**config.mk**
```make
export PLATFORM = ihp-sg13g2
export DESIGN_NAME = mult_seq
export DESIGN_NICKNAME = d
export VERILOG_FILES = /design/src/rtl/mult_seq.sv
export SDC_FILE = /design/constraint.sdc
export NUM_CORES = 1
export LEC_CHECK = 0
export ABC_CLOCK_PERIOD_IN_PS = 3000
export BUFFER_PORTS_ARGS = -buffer_cell sg13g2_buf_2
export CORE_ASPECT_RATIO = 0.8
export CORE_MARGIN = 22
export CORE_UTILIZATION = 55
export DETAILED_ROUTE_END_ITERATION = 16
export PLACE_DENSITY = 0.79
export SLEW_MARGIN = 15
export SYNTH_ARGS = -nofsm -noshare
export SYNTH_HDL_FRONTEND = slang
export SYNTH_HIERARCHICAL = 1
export SYNTH_SLANG_ARGS = --single-unit
```
**constraint.sdc**
```tcl
create_clock -name clk -period 3 [get_ports clk]
set_clock_uncertainty 0.15 [all_clocks]
set_input_delay 0.75 -clock clk [delete_from_list [all_inputs] [get_ports clk]]
set_output_delay 0.75 -clock clk [all_outputs]
set_load 0.05 [all_outputs]
```
**src/rtl/mult_seq.sv**
```systemverilog
// Sequential shift-and-add multiplier: WIDTH x WIDTH -> 2*WIDTH over valid/ready,
// with every add and every two's-complement negation routed through one shared adder.

module adder #(
  parameter int WIDTH = 32
) (
  input  logic [WIDTH-1:0] a,
  input  logic [WIDTH-1:0] b,
  input  logic             cin,
  output logic [WIDTH-1:0] s,
  output logic             cout
);
  logic [WIDTH-1:0] w_g;
  logic [WIDTH-1:0] w_p;

  generate
    for (genvar gi = 0; gi < WIDTH; gi++) begin : g_gp
      assign w_g[gi] = a[gi] & b[gi];
      assign w_p[gi] = a[gi] ^ b[gi];
    end
  endgenerate

  // Carry chain evaluated in one procedural pass so it stays a single acyclic net.
  always_comb begin
    logic c;
    c = cin;
    s = '0;
    for (int i = 0; i < WIDTH; i++) begin
      s[i] = w_p[i] ^ c;
      c    = w_g[i] | (w_p[i] & c);
    end
    cout = c;
  end
endmodule

module mult_seq #(
  parameter int WIDTH = 32
) (
  input  logic                 clk,
  input  logic                 rst_n,
  input  logic                 in_valid,
  output logic                 in_ready,
  input  logic                 is_signed,
  input  logic [WIDTH-1:0]     op_a,
  input  logic [WIDTH-1:0]     op_b,
  output logic                 out_valid,
  input  logic                 out_ready,
  output logic [2*WIDTH-1:0]   product
);
  localparam int CW = $clog2(WIDTH) + 1;

  localparam logic [2:0] S_IDLE   = 3'd0;
  localparam logic [2:0] S_NEG_A  = 3'd1;
  localparam logic [2:0] S_NEG_B  = 3'd2;
  localparam logic [2:0] S_CALC   = 3'd3;
  localparam logic [2:0] S_NEG_LO = 3'd4;
  localparam logic [2:0] S_NEG_HI = 3'd5;
  localparam logic [2:0] S_DONE   = 3'd6;

  logic [2:0]         r_state;
  logic [WIDTH-1:0]   r_mcand;
  logic [WIDTH-1:0]   r_hi;
  logic [WIDTH-1:0]   r_lo;
  logic               r_neg;
  logic               r_b_neg;
  logic               r_carry;
  logic [CW-1:0]      r_cnt;
  logic [2*WIDTH-1:0] r_product;

  logic [WIDTH-1:0]   w_add_a;
  logic [WIDTH-1:0]   w_add_b;
  logic               w_add_cin;
  logic [WIDTH-1:0]   w_sum;
  logic               w_cout;
  logic               w_a_neg;
  logic               w_b_neg;
  logic               w_last;

  assign w_a_neg   = is_signed & op_a[WIDTH-1];
  assign w_b_neg   = is_signed & op_b[WIDTH-1];
  assign w_last    = (r_cnt == CW'(WIDTH - 1));
  assign in_ready  = (r_state == S_IDLE);
  assign out_valid = (r_state == S_DONE);
  assign product   = r_product;

  // Operand steering for the shared adder; negations are ~x + cin with b = 0.
  always_comb begin
    w_add_a   = '0;
    w_add_b   = '0;
    w_add_cin = 1'b0;
    case (r_state)
      S_NEG_A: begin
        w_add_a   = ~r_mcand;
        w_add_cin = 1'b1;
      end
      S_NEG_B, S_NEG_LO: begin
        w_add_a   = ~r_lo;
        w_add_cin = 1'b1;
      end
      S_CALC: begin
        w_add_a = r_hi;
        w_add_b = r_lo[0] ? r_mcand : '0;
      end
      S_NEG_HI: begin
        w_add_a   = ~r_hi;
        w_add_cin = r_carry;
      end
      default: ;
    endcase
  end

  adder #(.WIDTH(WIDTH)) u_adder (
    .a    (w_add_a),
    .b    (w_add_b),
    .cin  (w_add_cin),
    .s    (w_sum),
    .cout (w_cout)
  );

  always_ff @(posedge clk or negedge rst_n) begin
    if (!rst_n) begin
      r_state   <= S_IDLE;
      r_mcand   <= '0;
      r_hi      <= '0;
      r_lo      <= '0;
      r_neg     <= 1'b0;
      r_b_neg   <= 1'b0;
      r_carry   <= 1'b0;
      r_cnt     <= '0;
      r_product <= '0;
    end else begin
      case (r_state)
        S_IDLE: begin
          if (in_valid) begin
            r_mcand <= op_a;
            r_lo    <= op_b;
            r_hi    <= '0;
            r_cnt   <= '0;
            r_carry <= 1'b0;
            r_neg   <= w_a_neg ^ w_b_neg;
            r_b_neg <= w_b_neg;
            if (w_a_neg)      r_state <= S_NEG_A;
            else if (w_b_neg) r_state <= S_NEG_B;
            else              r_state <= S_CALC;
          end
        end
        S_NEG_A: begin
          r_mcand <= w_sum;
          r_state <= r_b_neg ? S_NEG_B : S_CALC;
        end
        S_NEG_B: begin
          r_lo    <= w_sum;
          r_state <= S_CALC;
        end
        S_CALC: begin
          r_hi  <= {w_cout, w_sum[WIDTH-1:1]};
          r_lo  <= {w_sum[0], r_lo[WIDTH-1:1]};
          r_cnt <= r_cnt + CW'(1);
          if (w_last) begin
            if (r_neg) begin
              r_state <= S_NEG_LO;
            end else begin
              r_state   <= S_DONE;
              r_product <= {w_cout, w_sum, r_lo[WIDTH-1:1]};
            end
          end
        end
        S_NEG_LO: begin
          r_lo    <= w_sum;
          r_carry <= w_cout;
          r_state <= S_NEG_HI;
        end
        S_NEG_HI: begin
          r_hi      <= w_sum;
          r_product <= {w_sum, r_lo};
          r_state   <= S_DONE;
        end
        S_DONE: begin
          if (out_ready) r_state <= S_IDLE;
        end
        default: r_state <= S_IDLE;
      endcase
    end
  end
endmodule

```
* Word-level counts from Yosys, hierarchy flattened
Cells that the tools add are included.
Operators by class: reductions and logical operators 17, add/sub/neg operators 1, muxes and demuxes 25, bitwise operators 166, equality and inequality tests 11
Operators with widths (number):
- 32-bit one-hot mux with 3 select lines | 2
- 32-bit 2-to-1 mux | 5
- 64-bit 2-to-1 mux | 2
- 32-bit one-hot mux with 4 select lines | 1
- 64-bit one-hot mux with 2 select lines | 1
- 32-bit inverter | 3
- 1-bit bitwise AND | 66
- 1-bit XOR | 65
- 32-bit one-hot mux with 2 select lines | 1
- 1-bit bitwise OR | 32
- 3-bit one-hot mux with 7 select lines | 1
- 6-bit one-hot mux with 2 select lines | 1
- 2-bit AND reduction | 6
- 3-bit equality test, second input constant | 3
- 3-bit 2-to-1 mux | 3
- 2-bit nonzero test | 4
- 6-bit by 1-bit adder with 6-bit output, second input constant | 1
- 3-bit by 2-bit equality test with 1-bit output, second input constant | 2
- 6-bit by 5-bit equality test with 1-bit output, second input constant | 1
- 6-bit 2-to-1 mux | 1
- 2-bit inequality test, second input constant | 3
- 3-bit AND reduction | 2
- 3-bit nonzero test | 2
- 2-bit 2-to-1 mux | 2
- 7 further kinds | 10
Word-level totals: input bits 69, register bits after elaboration 172

* Logic depth before layout (Yosys ltp)
Gate-level depths: netlist of the first run.
word-level depth 71, gate-level depth with buffers 23

* By module
The synthesis of the first run kept the hierarchy.
Modules (own cells, without submodules):
- mult_seq | times used 1, seq. area each 8426.1 µm², cells an instance 1103, area an instance 19099.5 µm²
- adder | times used 1, seq. area each 0.0 µm², cells an instance 274, area an instance 2879.2 µm²

* Worst setup path before layout of the first run
Ideal clock, no wire load.
kind reg-to-reg, from register r_state[1], to register r_lo[30], path buffers 5, arrival 2.687 ns, library setup time 0.127 ns, cell stages (with the launch flop) 24, slack 0.035 ns, path through dfrbpq_1 buf_8 and2_1 and2_1 buf_4 and2_1 buf_2 buf_2 and2_1 xor2_1 and3_1 a221oi_1 nor3_2 nand3_1 a21o_1 a22oi_1 nor3_2 o21ai_1 xnor2_1 buf_1 inv_1 a221oi_1 o21ai_1 o21ai_1
Between the ends: elaborated cells between the ends (all ways) 137, those cells by class 6 x eq/ne; 4 x mux; 122 x bitwise; 5 x reduce/logical
RTL lines:
- start: declaration | line 60 | logic [2:0] r_state;
- start signal: assignment | line 149 | r_state <= r_b_neg ? S_NEG_B : S_CALC;
- 3-bit by 2-bit equality test with 1-bit output (*) | line 91 | case (r_state)
- 32-bit 2-to-1 mux (*) | line 91
- via w_add_b[15] | line 71 | logic [WIDTH-1:0] w_add_b;
- 1-bit XOR | line 19 | assign w_p[gi] = a[gi] ^ b[gi];
- 1-bit bitwise AND | line 30 | c = w_g[i] | (w_p[i] & c);
- 1-bit bitwise OR (*) | line 30
- 1-bit bitwise AND (*) | line 30
- 1-bit bitwise OR (*) | line 30
- [21 not listed]
- 1-bit bitwise OR (*) | line 30
- 1-bit bitwise AND (*) | line 30
- 1-bit bitwise OR (*) | line 30
- 1-bit bitwise AND (*) | line 30
- 1-bit bitwise OR (*) | line 30
- 1-bit XOR (*) | line 29 | s[i] = w_p[i] ^ c;
- via w_sum[30] | line 73 | logic [WIDTH-1:0] w_sum;
- 32-bit one-hot mux with 3 select lines (*) | line 132 | case (r_state)
- end signal: assignment | line 136 | r_lo <= op_b;
- end signal: assignment | line 152 | r_lo <= w_sum;
- end signal: assignment | line 157 | r_lo <= {w_sum[0], r_lo[WIDTH-1:1]};
- end: declaration | line 63 | logic [WIDTH-1:0] r_lo;
The timed path passes the listed nets; every way through them passes the cells marked *. A chain may end at the register's enable or synchronous reset.

* Worst setup path in the final report of the first run
from register r_state[1], to register r_mcand[31]
Between the ends: elaborated cells between the ends (all ways) 141, those cells by class 6 x eq/ne; 4 x mux; 126 x bitwise; 5 x reduce/logical
RTL lines:
- 3-bit by 2-bit equality test with 1-bit output (*) | line 91
- 32-bit 2-to-1 mux (*) | line 91
- via w_add_b[1] | line 71
- 1-bit XOR | line 19
- 1-bit bitwise AND | line 30
- 1-bit bitwise OR (*) | line 30
- 1-bit bitwise AND (*) | line 30
- 1-bit bitwise OR (*) | line 30
- [51 not listed]
- 1-bit bitwise OR (*) | line 30
- 1-bit bitwise AND (*) | line 30
- 1-bit bitwise OR (*) | line 30
- 1-bit bitwise AND (*) | line 30
- 1-bit bitwise OR (*) | line 30
- 1-bit XOR (*) | line 29
- via w_sum[31] | line 73
- 32-bit one-hot mux with 2 select lines (*) | line 132
- end signal: assignment | line 135 | r_mcand <= op_a;
- end signal: assignment | line 148 | r_mcand <= w_sum;
- end: declaration | line 61 | logic [WIDTH-1:0] r_mcand;
Marked as above.

==> results of run 1 <==
## cell usage after synthesis
cell,instances,area share [%]
or2_2,2,0.099
nor2_1,66,2.2
or2_1,8,0.33
mux2_1,193,16
nor2b_2,2,0.12
buf_2,39,1.6
xor2_1,21,1.4
buf_16,7,1.4
xnor2_1,47,3.1
a21o_2,1,0.066
and3_1,1,0.058
a221oi_1,45,3.0
or3_1,2,0.12
nor2b_1,4,0.17
nand3_1,14,0.58
and4_1,1,0.066
a21oi_2,4,0.26
nor4_1,1,0.050
nor3_2,7,0.52
nor4_2,3,0.30
nand3b_1,4,0.23
dfrbpq_1,172,38
nand2_1,141,4.7
a21oi_1,50,2.1
nand4_1,2,0.099
inv_2,2,0.066
or4_1,1,0.066
o21ai_1,136,5.6
inv_1,31,0.77
and2_1,47,1.9
buf_8,8,0.86
buf_1,73,2.4
a21o_1,44,2.5
nor3_1,47,1.9
nand2b_1,68,2.8
a22oi_1,74,3.7
buf_4,9,0.59
## kinds of logic (layout without fill, tap and decap cells)
family,count (synthesis),after routing,synth area share [%]
AO/OA/AOI/OAI,354,354,17.2
XOR/XNOR,68,68,4.49
buffers and inverters,169,559,7.75
flip-flops,172,172,38.3
multiplexers,193,193,15.9
AND/OR/NAND/NOR,421,421,16.3
## registers in the layout, summed over array words and instances (netlist names)
| name | flops |
|---|---|
| r_carry | 1 |
| product | 64 |
| r_hi | 32 |
| r_b_neg | 1 |
| r_lo | 32 |
| r_state | 3 |
| r_cnt | 6 |
| r_mcand | 32 |
| r_neg | 1 |
## critical path, cell delays in order, from the launching register on
cell and delay [ps]:
dfrbpq_2 220, and2_1 120, and2_1 110, and2_2 170
buf_8 110, and2_1 110, buf_1 150, nand3_1 150
nand3_1 110, nor4_2 60, nor4_2 180, buf_1 120
nor4_2 50, a21o_1 140, a22oi_1 160, nor3_2 70
o21ai_1 160, a21oi_2 100, xnor2_1 150, buf_2 130
mux2_1 120, mux2_1 110
## per-layer routing
metal,wire length (um),part of all wire (%),vias up
Metal1,-,-,5760
Metal3,24000,44,752
Metal2,26200,48,5613
Metal4,4220,7.7,21
Metal5,181,0.33,-
## area by class of cell
class / instances / area (um^2)
Fill cell: 1888 / 13400
Multi-Input combinational cell: 1036 / 12000
Sequential cell: 172 / 8430
Timing Repair Buffer: 465 / 3990
Clock buffer: 49 / 1500
Inverter: 33 / 189
Clock inverter: 12 / 65.3
## metrics by stage
| step | TNS, ps | cell area, um^2 |
|---|---|---|
| floorplan | 0 | 22000 |
| global placement | -56.1 | 23500 |
| detailed placement | -3440 | 23500 |
| CTS | 0 | 25200 |
| global route | -11390 | 26200 |
| finish | -1330 | 26200 |
## power by group through the flow
| stage | clock network, mW | registers (mW) | logic, mW |
|---|---|---|---|
| after global routing | 2.50 | 5.49 | 9.24 |
| final | 2.40 | 5.40 | 8.60 |
| after global placement | 0 | 5.37 | 7.22 |
| after detailed placement | 0 | 5.40 | 7.44 |
| after floorplan | 0 | 5.84 | 5.16 |
| after CTS | 2.40 | 5.38 | 7.70 |
## worst min-delay path by stage
| stage | startpoint | to | slack, ps | depth (start not counted) |
|---|---|---|---|---|
| 6_report | r_b_neg | r_b_neg | 140 | 2 |
| 3_3_place_gp | r_b_neg | r_b_neg | 120 | 2 |
| 3_5_place_dp | r_b_neg | r_b_neg | 130 | 2 |
| 4_1_cts | r_b_neg | r_b_neg | 140 | 2 |
| 5_1_grt | r_hi[28] | r_hi[28] | 170 | 2 |
| 2_1_floorplan | r_b_neg | r_b_neg | 110 | 2 |
## repair_timing
action                                  in CTS  in global routing
gates resized for setup                     17                 62
setup buffers                               20                 92
endpoints found under the setup margin      51                 77
endpoints found under the hold margin        0                  0
pin swaps                                   18                 83
==> key figures, run 1 <==
GRT
  – Vias in the first global route: between 10k and 15k
  – Tot GR Track Use: 11.3%
  – GRT Metal4 Usage: 0.478%
  – First-pass GRT wire length: 79400 um
  – Overflow after GRT: 0
  – Metal3 usage: 18.4%
  – Antenna violations before repair: 0
  – Largest net degree at the start of global routing: 17
  – GR Util Metal2: 27.3%
  – GRT busiest layer: Metal2

Power
  – Sequential share of power: 32.9%
  – Comb power frac: 52.5%
  – Pint: 10.2 mW
  – Power Total: 16.4 mW
  – Psw: 6.17 mW
  – PD cells: 626 nW/um^2
  – VDD IR max: between 15 and 20 mV
  – Clock group share of total power: 14.6%
  – Net Sw Frac: a little under two fifths
  – Leak pwr: 1040 nW

Floorplanning
  – Initial core utilization: 55.4%
  – Die H: 223 um
  – Core area: 39700 um^2
  – IO Count: 135
  – FP Rows: 47
  – Die W: 268 um
  – Tap Count: 0
  – Full die area: 59600 um^2

Placed design
  – GP Congestion: 0.536
  – Dpl hpwl: 39500 um
  – Port Buffers: 134
  – Setup slack at placement: -202 ps
  – DP Cell Count: 1596

Synthesis
  – Synth Warn #: 4
  – Synth cell types: 37
  – Synthesized Nets: 1446
  – Syn Area/Cell: roughly 16 um^2
  – FF+latch count, synth: 172
  – Mapped cell area: 22000 um^2
  – Mapped Cells: 1377
  – Sequential-to-total area share from yosys stat: 38.3%

Routing
  – DR vias/cell: 6.87
  – DR DRC count: 0
  – Via count: ~12k
  – Initial DRC count: 937
  – Post-DR wirelength/cell: around 31 um
  – Remaining antenna violation count after routing: 0
  – Initial DRT Pass Iterations: 5
  – Routed wire length: 54600 um

Final layout
  – Fin cells: around 1.8k
  – Final net count: between 1.5k and 2k
  – Syn-to-layout area delta: 19.2%
  – Most frequent cells in the layout: 257 x buf_1, 193 x mux2_1, 189 x buf_2
  – Diode count: 0
  – Core Util, Final: 66.1%
  – Fraction of layout cells with a size suffix above 1: a little under a fifth
  – Most common cell after layout, fill and taps aside: buf_1

Outcome
  – Failing checks: fanout limit, setup timing
  – Status: complete, but fails checks

Setup path
  – R2R Path End: r_mcand[31]
  – Worst EP arrival: 3180 ps
  – Crit start category: flop
  – FF-to-FF path depth: 21
  – CP Max Fanout: 7
  – Crit path kind: reg2reg
  – Crit Reg-Reg Startpoint: r_state[1]
  – Worst Setup SP: r_state[1]
  – Worst setup path endpoint: r_mcand[31]
  – R2r setup slk: -80 ps
  – Critical Path Sink Type: flop
  – Worst Path Required: 3110 ps

CTS
  – CTS H-tree depth: 5
  – CTS Hold Bufs: 0
  – CTS Root Cell: buf_8
  – Cts bufs inserted: 49
  – Max Root-Sink Buffers: 3
  – Worst-skew pair later-pin latency: 380 ps
  – CTS tree: built
  – Clk sinks: 172
  – CTS clock-pin slew for the worst setup and hold paths: 30 ps

Timing
  – Hold slack: 145 ps
  – Max-fanout violation count: 1
  – Final worst setup slack: -76.4 ps
  – Final setup fails: 40
  – RSZ-0062 raised after global routing: true
  – Relative slew slack: 81.1%
  – Min Tclk post-route: 3080 ps
  – Actual slew at the worst max-slew pin: 474 ps
  – Fin crit share: 103%
  – Final Max Tran Viols: 0
  – Final Hold Vio Count: 0
  – Fmax: 325 MHz

Job
  – MaxCap Viol Count: 0

Hold path
  – Worst hold path class: reg2reg
Note: power is estimated with default switching activity, not from simulation.
==> run 2: changes to the inputs <==
--- a/config.mk
+++ b/config.mk
@@ -9,9 +9,9 @@
 export BUFFER_PORTS_ARGS = -buffer_cell sg13g2_buf_2
 export CORE_ASPECT_RATIO = 0.8
 export CORE_MARGIN = 22
-export CORE_UTILIZATION = 55
+export CORE_UTILIZATION = 47
 export DETAILED_ROUTE_END_ITERATION = 16
-export PLACE_DENSITY = 0.79
+export PLACE_DENSITY = 0.69
 export SLEW_MARGIN = 15
 export SYNTH_ARGS = -nofsm -noshare
 export SYNTH_HDL_FRONTEND = slang
==> key figures, run 2 (same netlist as run 1, synthesis figures left out) <==
Final layout
  – Most frequent cells in the layout: 300 x buf_1, 193 x mux2_1, 191 x buf_2
  – # fillers: 2456
  – Reg area: ~8400 um^2
  – Max reg flops: 64
  – Area taken by multi-input logic gates: roughly 12000 um^2
  – Diode count: 0
  – Fraction of layout cells with a size suffix above 1: 17.5%
  – Fin cells: 1810
  – Final net count: 1869
  – Syn-to-layout area delta: 20.3%
  – Most common cell after layout, fill and taps aside: buf_1

Placed design
  – DP Cell Count: 1616
  – Dpl hpwl: 40700 um
  – Port Buffers: 134
  – GP Congestion: 0.515

Hold path
  – Worst hold path class: reg2reg

Timing
  – Final Hold Vio Count: 0
  – Fin crit share: 109%
  – Final Max Tran Viols: 0
  – Fmax: 307 MHz
  – Relative slew slack: 79.8%
  – Actual slew at the worst max-slew pin: 507 ps
  – RSZ-0062 raised after global routing: true
  – Max-fanout violation count: 1
  – Min Tclk post-route: ~3300 ps
  – Final worst setup slack: -262 ps
  – Final setup fails: 35

Routing
  – Remaining antenna violation count after routing: 0
  – WL Metal2: 25700 um
  – Post-DR wirelength/cell: roughly 30 um
  – DR DRC count: 0
  – Metal4 wire len: 3160 um
  – Initial DRC count: 700
  – DR vias/cell: about 6.6
  – Metal3 routed WL: about 25000 um
  – Initial DRT Pass Iterations: 4
  – Via count: between 10k and 15k
  – Routed wire length: 54300 um

GRT
  – Largest net degree at the start of global routing: 17
  – Vias in the first global route: between 10k and 15k
  – Tot GR Track Use: between 10% and 20%
  – First-pass GRT wire length: 80200 um
  – Overflow after GRT: 0
  – Antenna violations before repair: 0

Floorplanning
  – Die H: 237 um
  – Initial core utilization: 48.2%
  – Core area: 45600 um^2
  – Die W: 286 um
  – FP Rows: 50
  – Full die area: 67900 um^2
  – Tap Count: 0
  – IO Count: 135

CTS
  – CTS clock-pin slew for the worst setup and hold paths: 30 ps
  – CTS tree: built
  – Clk sinks: approximately 170
  – CTS H-tree depth: 5
  – Cts bufs inserted: 49
  – Worst-skew pair later-pin latency: 380 ps
  – CTS Root Cell: buf_8
  – Max Root-Sink Buffers: 3

Setup path
  – Crit path top cell by count: buf_1
  – Crit start category: flop
  – CP max stage delay: 230 ps
  – Crit path kind: reg2reg
  – Worst Path Required: 3090 ps
  – Top delay family on crit path: simple AND/OR/NAND/NOR gates
  – CP Max Fanout: 8
  – Critical Path Sink Type: flop
  – Buf/Inv on CP: 7
  – Cells along the critical path: and2_2, and2_1, and2_2, buf_8, and2_2, xnor2_1, buf_1, nor3_2, a221oi_1, nand4_1, nor4_2, buf_1, a21oi_2, nor3_2, o21ai_1, buf_2, buf_1, o21ai_1, xnor2_1, buf_2, buf_1, nand2b_1, a21oi_1, o21ai_1
  – Worst EP arrival: 3350 ps
  – Worst path slowest cell: dfrbpq_2

Power
  – Pint: approximately 10 mW
  – Power Total: ~17 mW
  – Clock group share of total power: between 10% and 20%
  – Comb power frac: 53.0%
  – PD cells: 624 nW/um^2
  – Net Sw Frac: 37.1%
  – VDD IR max: 18.4 mV
  – Sequential share of power: 32.5%
  – Leak pwr: 1380 nW
  – Psw: 6.13 mW

Outcome
  – Status: complete, but fails checks
  – Failing checks: fanout limit, setup timing

Job
  – MaxCap Viol Count: 0
run 2: cell types whose count changed in the layout (fill, tap and decap cells not counted), sizes merged:
cell	before	now
buf	514	557
run 2: power groups by stage:
| stage | clock [mW] | combinational [mW] | sequential (mW) |
|---|---|---|---|
| finish | 2.38 | 8.76 | 5.37 |
| global route | 2.49 | 9.49 | 5.47 |
| CTS | 2.39 | 7.89 | 5.37 |
| detailed placement | 0 | 7.46 | 5.39 |
| global placement | 0 | 7.30 | 5.37 |
| floorplan | 0 | 5.16 | 5.84 |
run 2: worst register-to-register path, delay by kind of cell, from the launching register on:
family / cells / stage delay [ps]
and+or+nand+nor: 9 / 1140
AOI/OAI and AO/OA: 6 / 610
buffers and inverters: 7 / 740
xor gates and xnor gates: 2 / 260
DFF: 1 / 230
run 2: layout make-up:
cell class | instances | share of cell area (%)
Sequential cell | 172 | 31.9
Inverter | 33 | 0.700
Multi-Input combinational cell | 1036 | 45.5
Timing Repair Buffer | 508 | 16.0
Clock inverter | 12 | 0.247
Clock buffer | 49 | 5.69
run 2: repair_timing:
action	CTS	global route
setup endpoints to repair	51	84
gates resized for setup	14	59
gates cloned	0	0
pin swaps	22	81
setup buffers	62	85
hold buffers	0	0
run 2: worst paths after layout:
kind / to / slack [ps] / cells after the start / startpoint
min reg2reg: r_b_neg / 130 / 2 / r_b_neg
max: r_lo[27] / -260 / 24 / r_state[1]
max in group asynchronous: r_hi[3] / 1430 / 5 / rst_n
min: r_b_neg / 130 / 2 / r_b_neg
min in group asynchronous: r_hi[14] / 530 / 1 / rst_n
max reg2reg: r_lo[27] / -260 / 24 / r_state[1]
run 2: per-layer routing:
layer   track usage [%]  up-vias  share of wire, %
Metal1                -     5835                 -
Metal2             23.2     5539                47
Metal5                0        -              0.16
Metal4            0.500       11               5.8
Metal3             17.4      514                47
run 2: through the flow:
step           cell area (um^2)  utilization [%]  TNS (ps)  setup WS [ps]  hold WS [ps]
6_report                  26400             57.9     -4270           -262           134
5_1_grt                   26400             57.9    -14000           -390           157
2_1_floorplan             22000                -         0           35.2           112
3_3_place_gp              23600             51.7      -355          -65.4           131
4_1_cts                   25700             56.3         0           4.79           136
3_5_place_dp              23600             51.7     -3450           -166           129
==> run 3: changes to the inputs <==
--- a/config.mk
+++ b/config.mk
@@ -12,6 +12,7 @@
 export CORE_UTILIZATION = 47
 export DETAILED_ROUTE_END_ITERATION = 16
 export PLACE_DENSITY = 0.69
+export SKIP_CTS_REPAIR_TIMING = 1
 export SLEW_MARGIN = 15
 export SYNTH_ARGS = -nofsm -noshare
 export SYNTH_HDL_FRONTEND = slang
==> constraint.sdc (replaced) <==
create_clock -name clk -period 3 [get_ports clk]
set_clock_uncertainty 0.15 [all_clocks]
set_input_delay 0.75 -clock clk [delete_from_list [all_inputs] [get_ports clk]]
set_output_delay 0.75 -clock clk [all_outputs]
set_load 0.005 [all_outputs]
==> key figures, run 3 (same netlist as run 1, synthesis figures left out) <==
Outcome
  – Status: complete, but fails checks
  – Failing checks: fanout limit, setup timing

Final layout
  – Most frequent cells in the layout: 259 x buf_1, 193 x mux2_1, 186 x buf_2
  – Fraction of layout cells with a size suffix above 1: 17.5%
  – Max reg flops: 64
  – Diode count: 0
  – Most common cell after layout, fill and taps aside: buf_1
  – Final net count: around 1.8k
  – Syn-to-layout area delta: 18.5%

Routing
  – Routed wire length: 53500 um
  – DR vias/cell: approximately 6.6
  – Initial DRC count: 693
  – Via count: between 10k and 15k
  – Metal3 routed WL: 25300 um
  – Post-DR wirelength/cell: 30.3 um
  – Initial DRT Pass Iterations: 5
  – DR DRC count: 0
  – WL Metal2: ~25000 um
  – Metal4 wire len: 2760 um
  – Remaining antenna violation count after routing: 0

Floorplanning
  – Tap Count: 0
  – FP Rows: 50
  – Die H: 237 um
  – Core area: between 40000 and 50000 um^2
  – Initial core utilization: 48.2%
  – Die W: 286 um
  – IO Count: roughly 140
  – Full die area: 67900 um^2

Setup path
  – Top delay family on crit path: simple AND/OR/NAND/NOR gates
  – CP Max Fanout: 8
  – R2r setup slk: -90 ps
  – Worst path slowest cell: dfrbpq_2
  – CP max stage delay: 240 ps
  – Cells along the critical path: and2_2, and2_1, and2_2, buf_8, and2_2, xnor2_1, nor3_2, a221oi_1, nand4_1, nor4_2, buf_2, a21oi_2, nor3_2, o21ai_1, buf_1, o21ai_1, xnor2_1, buf_2, buf_1, nand2b_1, a21oi_1, o21ai_1
  – Crit start category: flop
  – Critical Path Stages: 22
  – FF-to-FF path depth: 22
  – Crit Reg-Reg Startpoint: r_state[1]
  – Worst Setup SP: r_state[1]
  – Buf/Inv on CP: 5
  – Worst EP arrival: 3190 ps
  – Worst setup path endpoint: r_lo[27]
  – R2R Path End: r_lo[27]
  – Worst Path Required: ~3000 ps
  – Critical Path Sink Type: flop
  – Crit path kind: reg2reg

Timing
  – RSZ-0062 raised after global routing: true
  – Final setup fails: 34
  – Relative slew slack: 80.4%
  – Fin crit share: 103%
  – Min Tclk post-route: just over 3000 ps
  – Sum Neg Setup Slack: -1730 ps
  – Max-fanout violation count: 1
  – Final worst setup slack: -94.1 ps
  – Final Hold Vio Count: 0
  – Final Max Tran Viols: 0
  – Actual slew at the worst max-slew pin: 491 ps
  – Fmax: ~320 MHz

CTS
  – CTS tree: built
  – CTS Root Cell: buf_8
  – Cts bufs inserted: 49
  – Max Root-Sink Buffers: 3
  – Clk sinks: 172
  – Worst-skew pair later-pin latency: 380 ps
  – CTS clock-pin slew for the worst setup and hold paths: 30 ps
  – CTS H-tree depth: 5

Power
  – Power Total: 15.4 mW
  – PD cells: 590 nW/um^2
  – Leak pwr: 1400 nW
  – VDD IR max: 10.7 mV

GRT
  – Vias in the first global route: 11.2k
  – Tot GR Track Use: between 9 and 10%
  – Largest net degree at the start of global routing: 17
  – Antenna violations before repair: 0
  – Overflow after GRT: 0
  – First-pass GRT wire length: about 80000 um

Job
  – MaxCap Viol Count: 0

Hold path
  – Worst hold path class: reg2reg
  – Min-delay src: r_b_neg

Placed design
  – Dpl hpwl: 40700 um
  – GP Congestion: 0.515
  – Port Buffers: 134
[run 3: cell types whose count changed in the layout (fill, tap and decap cells not counted), sizes merged]
cell  change
buf      -45
[run 3: metal layers]
metal | GRT usage [%] | share of wire [%] | vias up
Metal5 | 0 | 0.16 | -
Metal1 | - | - | 5745
Metal3 | 17.2 | 47 | 444
Metal2 | 22.5 | 47 | 5359
Metal4 | 0.364 | 5.2 | 16
[run 3: worst min path at each step]
| stage | to | slack [ps] | cells past startpoint |
|---|---|---|---|
| final | r_b_neg | 130 | 2 |
| after global routing | r_hi[5] | 160 | 2 |
| after detailed placement | r_b_neg | 130 | 2 |
| after global placement | r_hi[13] | 130 | 2 |
| after floorplan | r_b_neg | 110 | 2 |
| after CTS | r_b_neg | 140 | 2 |
[run 3: final cells by class]
| class | count | area, um^2 |
|---|---|---|
| timing repair buffer | 463 | 3910 |
| clock buffer | 49 | 1500 |
| inverter | 33 | 187 |
| clock inverter | 12 | 65.3 |
| multi-input combinational | 1036 | 12000 |
| sequential | 172 | 8430 |
| fill | 2490 | 19600 |
[run 3: power by group]
part           internal, mW  switching, mW
clock                  1.59          0.784
sequential             4.76          0.608
combinational          3.74           3.89
total                  10.1           5.28
[run 3: worst min-delay path, delay by kind of cell, from the launching register on]
family | cells | cell delay [ps]
simple gates | 1 | 40
compound gates | 1 | 40
flops | 1 | 170
[run 3: metrics by stage]
stage          util (%)  setup slack, ps  instances  hold slack (ps)  area (um^2)
5_1_grt            57.1             -279       1765              157        26100
3_5_place_dp       51.7             -166       1616              129        23600
2_1_floorplan         -             35.2       1377              112        22000
4_1_cts            55.2             -199       1677              136        25200
3_3_place_gp       51.7            -65.4       1616              131        23600
6_report           57.1            -94.1       1765              134        26100
